## config.mk

```make
export PLATFORM = ihp-sg13g2
export DESIGN_NAME = seq_divider
export DESIGN_NICKNAME = d
export VERILOG_FILES = /design/src/rtl/div_pkg.sv /design/src/rtl/div_step.sv /design/src/rtl/seq_divider.sv
export SDC_FILE = /design/constraint.sdc
export NUM_CORES = 1
export LEC_CHECK = 0
export ABC_AREA = 1
export BUFFER_PORTS_ARGS = -buffer_cell sg13g2_buf_4
export CAP_MARGIN = 20
export CORE_MARGIN = 20
export CORE_UTILIZATION = 60
export CTS_BUF_LIST = sg13g2_buf_4 sg13g2_buf_8 sg13g2_buf_16
export DETAILED_ROUTE_END_ITERATION = 10
export PLACE_DENSITY = 0.82
export SLEW_MARGIN = 25
export SYNTH_ARGS = -nofsm -noshare
export SYNTH_HDL_FRONTEND = slang
export SYNTH_HIERARCHICAL = 1
export SYNTH_SLANG_ARGS = --single-unit
```

## constraint.sdc

```tcl
create_clock -name clk -period 3.8 [get_ports clk]
set_clock_uncertainty 0.2 [all_clocks]
set_input_delay 0.57 -clock clk [delete_from_list [all_inputs] [get_ports clk]]
set_output_delay 0.57 -clock clk [all_outputs]
set_load 0.005 [all_outputs]
```

## src/rtl/div_pkg.sv

```systemverilog
// Shared definitions for the sequential restoring divider: default width,
// FSM state encoding and step-counter sizing.
package div_pkg;

  localparam int unsigned DIV_WIDTH = 32;

  typedef enum logic [1:0] {
    IDLE = 2'd0,
    CALC = 2'd1,
    FIX  = 2'd2,
    DONE = 2'd3
  } div_state_t;

  function automatic int unsigned cnt_width(input int unsigned w);
    return $clog2(w) + 1;
  endfunction

endpackage

```

## src/rtl/div_step.sv

```systemverilog
// One restoring-division step: trial-subtract the divisor magnitude from the
// already-shifted partial remainder and select the result.
module div_step #(
  parameter int unsigned WIDTH = div_pkg::DIV_WIDTH
) (
  input  logic [WIDTH:0]   part_rem,
  input  logic [WIDTH-1:0] dvs_mag,
  output logic [WIDTH-1:0] next_rem,
  output logic             q_bit
);

  logic [WIDTH:0] diff;

  // part_rem < 2*dvs_mag, so the difference fits WIDTH+1 bits and its MSB is the borrow
  always_comb begin
    diff     = part_rem - {1'b0, dvs_mag};
    q_bit    = ~diff[WIDTH];
    next_rem = q_bit ? diff[WIDTH-1:0] : part_rem[WIDTH-1:0];
  end

endmodule

```

## src/rtl/seq_divider.sv

```systemverilog
// Sequential signed/unsigned restoring divider: one quotient bit per cycle,
// fixed latency, sign correction in a final FIX cycle.
module seq_divider
  import div_pkg::*;
#(
  parameter int unsigned WIDTH = DIV_WIDTH
) (
  input  logic             clk,
  input  logic             rst_n,
  input  logic             start,
  input  logic             signed_op,
  input  logic [WIDTH-1:0] dividend,
  input  logic [WIDTH-1:0] divisor,
  output logic             busy,
  output logic             done,
  output logic [WIDTH-1:0] quotient,
  output logic [WIDTH-1:0] remainder,
  output logic             div_by_zero
);

  localparam int unsigned CW = cnt_width(WIDTH);

  div_state_t       state;
  logic [CW-1:0]    cnt;
  logic [WIDTH-1:0] rem;
  logic [WIDTH-1:0] dq;
  logic [WIDTH-1:0] dvs;
  logic             neg_q;
  logic             neg_r;
  logic [WIDTH-1:0] step_rem;
  logic             step_q;

  function automatic logic [WIDTH-1:0] mag(input logic [WIDTH-1:0] v, input logic s);
    return (s && v[WIDTH-1]) ? -v : v;
  endfunction

  div_step #(.WIDTH(WIDTH)) u_step (
    .part_rem (({rem, dq[WIDTH-1]})),
    .dvs_mag  (dvs),
    .next_rem (step_rem),
    .q_bit    (step_q)
  );

  // dq starts as the dividend magnitude and fills with quotient bits as it shifts out
  always_ff @(posedge clk or negedge rst_n) begin
    if (!rst_n) begin
      state       <= IDLE;
      cnt         <= '0;
      rem         <= '0;
      dq          <= '0;
      dvs         <= '0;
      neg_q       <= 1'b0;
      neg_r       <= 1'b0;
      busy        <= 1'b0;
      done        <= 1'b0;
      quotient    <= '0;
      remainder   <= '0;
      div_by_zero <= 1'b0;
    end else begin
      case (state)
        IDLE, DONE: begin
          done <= 1'b0;
          if (start) begin
            neg_q <= signed_op & (dividend[WIDTH-1] ^ divisor[WIDTH-1]);
            neg_r <= signed_op & dividend[WIDTH-1];
            if (divisor == '0) begin
              state       <= DONE;
              done        <= 1'b1;
              quotient    <= '1;
              remainder   <= dividend;
              div_by_zero <= 1'b1;
            end else begin
              state       <= CALC;
              busy        <= 1'b1;
              cnt         <= '0;
              rem         <= '0;
              dq          <= mag(dividend, signed_op);
              dvs         <= mag(divisor, signed_op);
              div_by_zero <= 1'b0;
            end
          end else begin
            state <= IDLE;
          end
        end
        CALC: begin
          rem <= step_rem;
          dq  <= {dq[WIDTH-2:0], step_q};
          cnt <= cnt + 1'b1;
          if (cnt == CW'(WIDTH - 1)) state <= FIX;
        end
        FIX: begin
          quotient  <= neg_q ? -dq : dq;
          remainder <= neg_r ? -rem : rem;
          busy      <= 1'b0;
          done      <= 1'b1;
          state     <= DONE;
        end
        default: state <= IDLE;
      endcase
    end
  end

endmodule

```

### After elaboration in Yosys (flattened, before gate mapping)

Index checks and enable logic that the tools add are counted.

* register bits: 173
* bits of input ports: 68

* bitwise logic cells: 5
* mux-type cells: 30
* $add $sub $neg: 6
* equality and inequality tests: 8
* reductions and logical operators: 12

Operators with widths (count)
* $mux W32: 13
* $pmux W32 S2: 4
* $neg A32 Y32: 4
* $sub A33 B32 Y33: 1
* $logic_not A32 Y1: 1
* $mux W6: 2
* $pmux W6 S2: 1
* $reduce_and A3 Y1: 4
* $ne A2 B2 Y1 const B: 4
* $add A6 B1 Y6 const B: 1
* $eq A6 B5 Y1 const B: 1
* $mux W2: 3
* $pmux W2 S3: 1
* $eq A2 B2 Y1 const B: 2
* $mux W1: 4
* $pmux W1 S2: 2
* $reduce_bool A2 Y1: 2
* $and A1 B1 Y1: 2
* $eq A2 B1 Y1 const B: 1
* $logic_and A1 B1 Y1: 2
* $logic_not A2 Y1: 1
* $not A1 Y1: 2
* $reduce_and A2 Y1: 1
* $reduce_or A2 Y1: 1
* $xor A1 B1 Y1: 1

### Depth between registers and ports, before layout

* word-level depth: 5
* gate-level depth with buffers: 40
* depth with buffers taken out: 38

### Modules after synthesis

The synthesis kept the hierarchy.

By module, submodules not included
* seq_divider: sequential area each 8475.1 sq um, cells an instance 1268, area each 18034.1 sq um, instances 1
* div_step: sequential area each 0.0 sq um, cells an instance 352, area each 3309.0 sq um, instances 1

### Worst setup path before layout

Ideal clock, no wire load.

* path type: flip-flop to flip-flop
* start: register dq[31]
* end: register rem[22]
* arrival: 2597 ps
* path buffers: 2
* cell stages (with the launch flop): 41
* period minus slack after synthesis: 2924 ps
* setup slack: 876 ps
* path through: dfrbpq_1 -> inv_2 -> nand2_2 -> a21oi_2 -> nand2_2 -> nand3_1 -> o21ai_1 -> nand2b_2 -> nand3_1 -> nand3_1 -> nand2_1 -> nand3_1 -> nand2_1 -> nand3_1 -> nand2_2 -> nand2_2 -> nand2b_2 -> nand2_2 -> [... 5 more ...] -> nand3_1 -> nand2_1 -> nand3_1 -> nand2_1 -> nand3_1 -> nand2_1 -> nand3_1 -> nand2_2 -> nand2_2 -> nand2_2 -> nand2b_2 -> nand2_2 -> buf_16 -> buf_16 -> nand3_1 -> o21ai_1 -> nand2_1 -> o21ai_1

* longest elaborated chain between the ends: 3

RTL lines
* start, declared: line seq_divider.sv:26 `logic [WIDTH-1:0] dq;`
* start signal, assigned: line seq_divider.sv:77 `dq <= mag(dividend, signed_op);`
* start signal, assigned: line seq_divider.sv:87 `dq <= {dq[WIDTH-2:0], step_q};`
* $sub A33 B32 Y33: line div_step.sv:16 `diff = part_rem - {1'b0, dvs_mag};`
* $mux W32: line div_step.sv:18 `next_rem = q_bit ? diff[WIDTH-1:0] : part_rem[WIDTH-1:0];`
* net step_rem[22]: line seq_divider.sv:30 `logic [WIDTH-1:0] step_rem;`
* $pmux W32 S2: line seq_divider.sv:60 `case (state)`
* end signal, assigned: line seq_divider.sv:86 `rem <= step_rem;`
* end, declared: line seq_divider.sv:25 `logic [WIDTH-1:0] rem;`

The timed path passes the listed nets, and every way through them passes these cells.
A chain may end at the register's enable or synchronous reset.

### Worst setup path after layout

* start: register dvs[0]
* end: register rem[0]

* longest elaborated chain between the ends: 3

RTL lines
* start, declared: line seq_divider.sv:27 `logic [WIDTH-1:0] dvs;`
* start signal, assigned: line seq_divider.sv:78 `dvs <= mag(divisor, signed_op);`
* $sub A33 B32 Y33: line div_step.sv:16
* $mux W32: line div_step.sv:18
* net step_rem[0]: line seq_divider.sv:30
* $pmux W32 S2: line seq_divider.sv:60

The timed path passes the listed nets, and every way through them passes these cells.

==> flow_summary.json <==
{
  "wl_per_cell_um": 22.5,
  "ir_drop_uv": 8890,
  "yosysSeqAreaShare_pct": 39.7,
  "drtIter0Drc": 610,
  "crit_top_cell": "nand3_1",
  "ctsHoldBuffers": 0,
  "start_util_pct": 61.2,
  "drive_gt1_share_pct": 13.2,
  "whs_ns": 0.0917,
  "status": "finished, violations left",
  "failed_checks": "fanout limit",
  "worst_slew_pin_slew_ns": 0.353,
  "fin_util_pct": 71.4,
  "wirelength_um": 42400,
  "required_ns": 3.84,
  "p_comb_share_pct": 37.7,
  "clkPwrFrac_pct": 20.4,
  "p_per_area_mw_per_mm2": 362,
  "intPower_w": 0.00603,
  "yosys_warnings": 4,
  "cts_root_buffer": "buf_8",
  "clock_sinks": 173,
  "die_h_um": 229,
  "critPathMaxStageDelay_ns": 0.22,
  "tap_cells": 0,
  "pre_cts_ws_ns": 0.0380,
  "numCtsBuffers": 49,
  "antenna_found_initial": 0,
  "die_width_um": 229,
  "maxCapViolCount": 0,
  "path_class": "reg2reg",
  "finalSetupTns_ns": 0,
  "crit_buf_inv": 2,
  "die_area_mm2": 0.0523,
  "gp_congestion": 0.504,
  "yosysTopAreaCell": "dfrbpq_1",
  "synth_area_leaders": "dfrbpq_1 (40%), nand2_1 (12%), o21ai_1 (7.5%), nand3_1 (5.7%), xnor2_1 (5.6%)",
  "cts_tree": "built",
  "finalCritPeriodShare_pct": 92.4,
  "relSlewSlack_pct": 85.9,
  "n_antenna_cell": 0,
  "grt_usage_pct": 10.7,
  "finalWorstSetupSlack_ns": 0.289,
  "cts_max_level": 5,
  "cp.arrival_ns": 3.55,
  "ios": 135,
  "synth-seq-cells": 173,
  "p_sw_w": 0.00298,
  "setup.worst_path.start_class": "register",
  "p_total_w": 0.00901,
  "fillers": 1648,
  "clk_latency_ns": 0.37,
  "swShare_pct": 33.1,
  "leakagePower_nw": 795,
  "crit_family": "simple AND/OR/NAND/NOR gates",
  "remaining_drc_errors": 0,
  "syn-cell-area_mm2": 0.0213,
  "crit_path_end_kind": "register",
  "synthCells": 1620,
  "core_area_mm2": 0.0349,
  "ant_nets": 0,
  "fmaxAchievable_mhz": 285,
  "hold_violations": 0,
  "hp-class": "reg2reg",
  "worstPathMaxFanout": 6,
  "num_vias": 11240,
  "numPortBuffers": 134,
  "grt_pass1_wl_um": 66900,
  "syn_avg_cell_area_um2": 13.2,
  "clock_path_buffers": 3,
  "min_period_ns": 3.51,
  "rows": 49,
  "pwr-share-seq_pct": 41.9,
  "viasPerCell": 5.96,
  "grt_start_max_net_pins": 17,
  "dp_hpwl_um": 34000,
  "yosys.area.top_type_share_pct": 39.7,
  "drv_fanout": 1,
  "first_pass_iters": 5,
  "grt_pass1_vias": 10782,
  "cp_slowest_cell": "dfrbpq_1",
  "slew_violations": 0,
  "setup_violations": 0,
  "grt.overflow.total": 0,
  "yosysUniqueCellTypes": 33,
  "area.growth.synth_to_final_pct": 16.6,
  "clkTransAtPathRegs_ns": 0.03,
  "syn_nets": 1688,
  "fin_nets": 1942
}
==> final timing paths <==
kind	start	end	slack, ns	cells after the start
hold reg to reg	dvs[20]$_DFFE_PN0P_	dvs[20]$_DFFE_PN0P_	0.09	2
hold / removal	dvs[20]$_DFFE_PN0P_	dvs[20]$_DFFE_PN0P_	0.09	2
setup / recovery	dvs[0]$_DFFE_PN0P_	rem[0]$_DFFE_PN0P_	0.29	38
min in group asynchronous	rst_n	rem[31]$_DFFE_PN0P_	0.33	2
setup reg to reg	dvs[0]$_DFFE_PN0P_	rem[0]$_DFFE_PN0P_	0.29	38
max in group asynchronous	rst_n	remainder[11]$_DFFE_PN0P_	2.30	5
==> what timing repair did <==
action,CTS,global route
setup buffers,0,14
gates resized for setup,0,12
setup endpoints to repair,0,33
==> through the flow <==
| step | cells | area (um2) |
|---|---|---|
| 6_report | 1885 | 24900 |
| 5_1_grt | 1885 | 24900 |
| 4_1_cts | 1871 | 24700 |
| 3_5_place_dp | 1809 | 23200 |
| 3_3_place_gp | 1807 | 23200 |
| 2_1_floorplan | 1620 | 21300 |
==> worst min-delay path: stages, from the launching register on <==
cell and delay (ns):
dfrbpq_1 0.18, nand2_1 0.04, o21ai_1 0.04
==> synthesized netlist by cell type, drive strengths merged <==
cell,n
nand2,376
inv,188
o21ai,177
dfrbpq,173
nor2,143
nand3,133
a21oi,92
buf,83
xnor2,82
a22oi,39
nor2b,30
a21o,20
nand2b,17
nor3,17
xor2,17
nand3b,14
nand4,11
and2,4
nor4,2
and3,1
or2,1
==> state kept, by name, summed over array words and instances, names as in the netlist <==
register     flops
remainder       32
state            2
neg_r            1
busy             1
neg_q            1
cnt              6
done             1
quotient        32
div_by_zero      1
rem             32
dq              32
dvs             32
==> area by class of cell <==
class	instances	area, um2	share of cell area, %
clock inverter	13	70.8	0.284
sequential	173	8480	34.1
timing repair buffer	286	3120	12.5
multi-input combinational	1176	10700	42.9
inverter	188	1040	4.17
clock buffer	49	1500	6.04
==> metal layers <==
metal | vias up | global-route usage (%) | part of all wire [%] | wire (um)
Metal1 | 5897 | - | - | -
Metal2 | 4975 | 27.4 | 52 | 22200
Metal3 | 368 | 16.2 | 42 | 17800
Metal4 | 0 | 0.312 | 5.7 | 2410
Metal5 | - | 0 | 0 | 0
==> logic make-up after synthesis <==
group | synth area share [%]
simple gates | 28.7
compound gates | 14.7
buf+inv | 10.2
flops | 39.7
xor+xnor | 6.73
==> cell usage in the layout, fill, tap and decap left out, types with 16 or more instances in the layout <==
| master | instances |
|---|---|
| buf_8 | 35 |
| nand2_1 | 361 |
| dfrbpq_1 | 170 |
| xor2_1 | 17 |
| a22oi_1 | 39 |
| nand3_1 | 133 |
| o21ai_1 | 177 |
| buf_4 | 137 |
| nor2b_1 | 20 |
| inv_1 | 197 |
| a21o_1 | 20 |
| buf_1 | 140 |
| nor2_1 | 134 |
| a21oi_1 | 90 |
| xnor2_1 | 82 |
| buf_16 | 16 |
==> power groups by stage <==
stage | Clock, W | Combinational, W | Sequential [W]
floorplan | 0 | 0.00288 | 0.00363
global route | 0.00194 | 0.00383 | 0.00385
global placement | 0 | 0.00305 | 0.00378
detailed placement | 0 | 0.00318 | 0.00379
CTS | 0.00185 | 0.00322 | 0.00378
finish | 0.00184 | 0.00339 | 0.00378
Note: power is estimated with default switching activity, not from simulation.
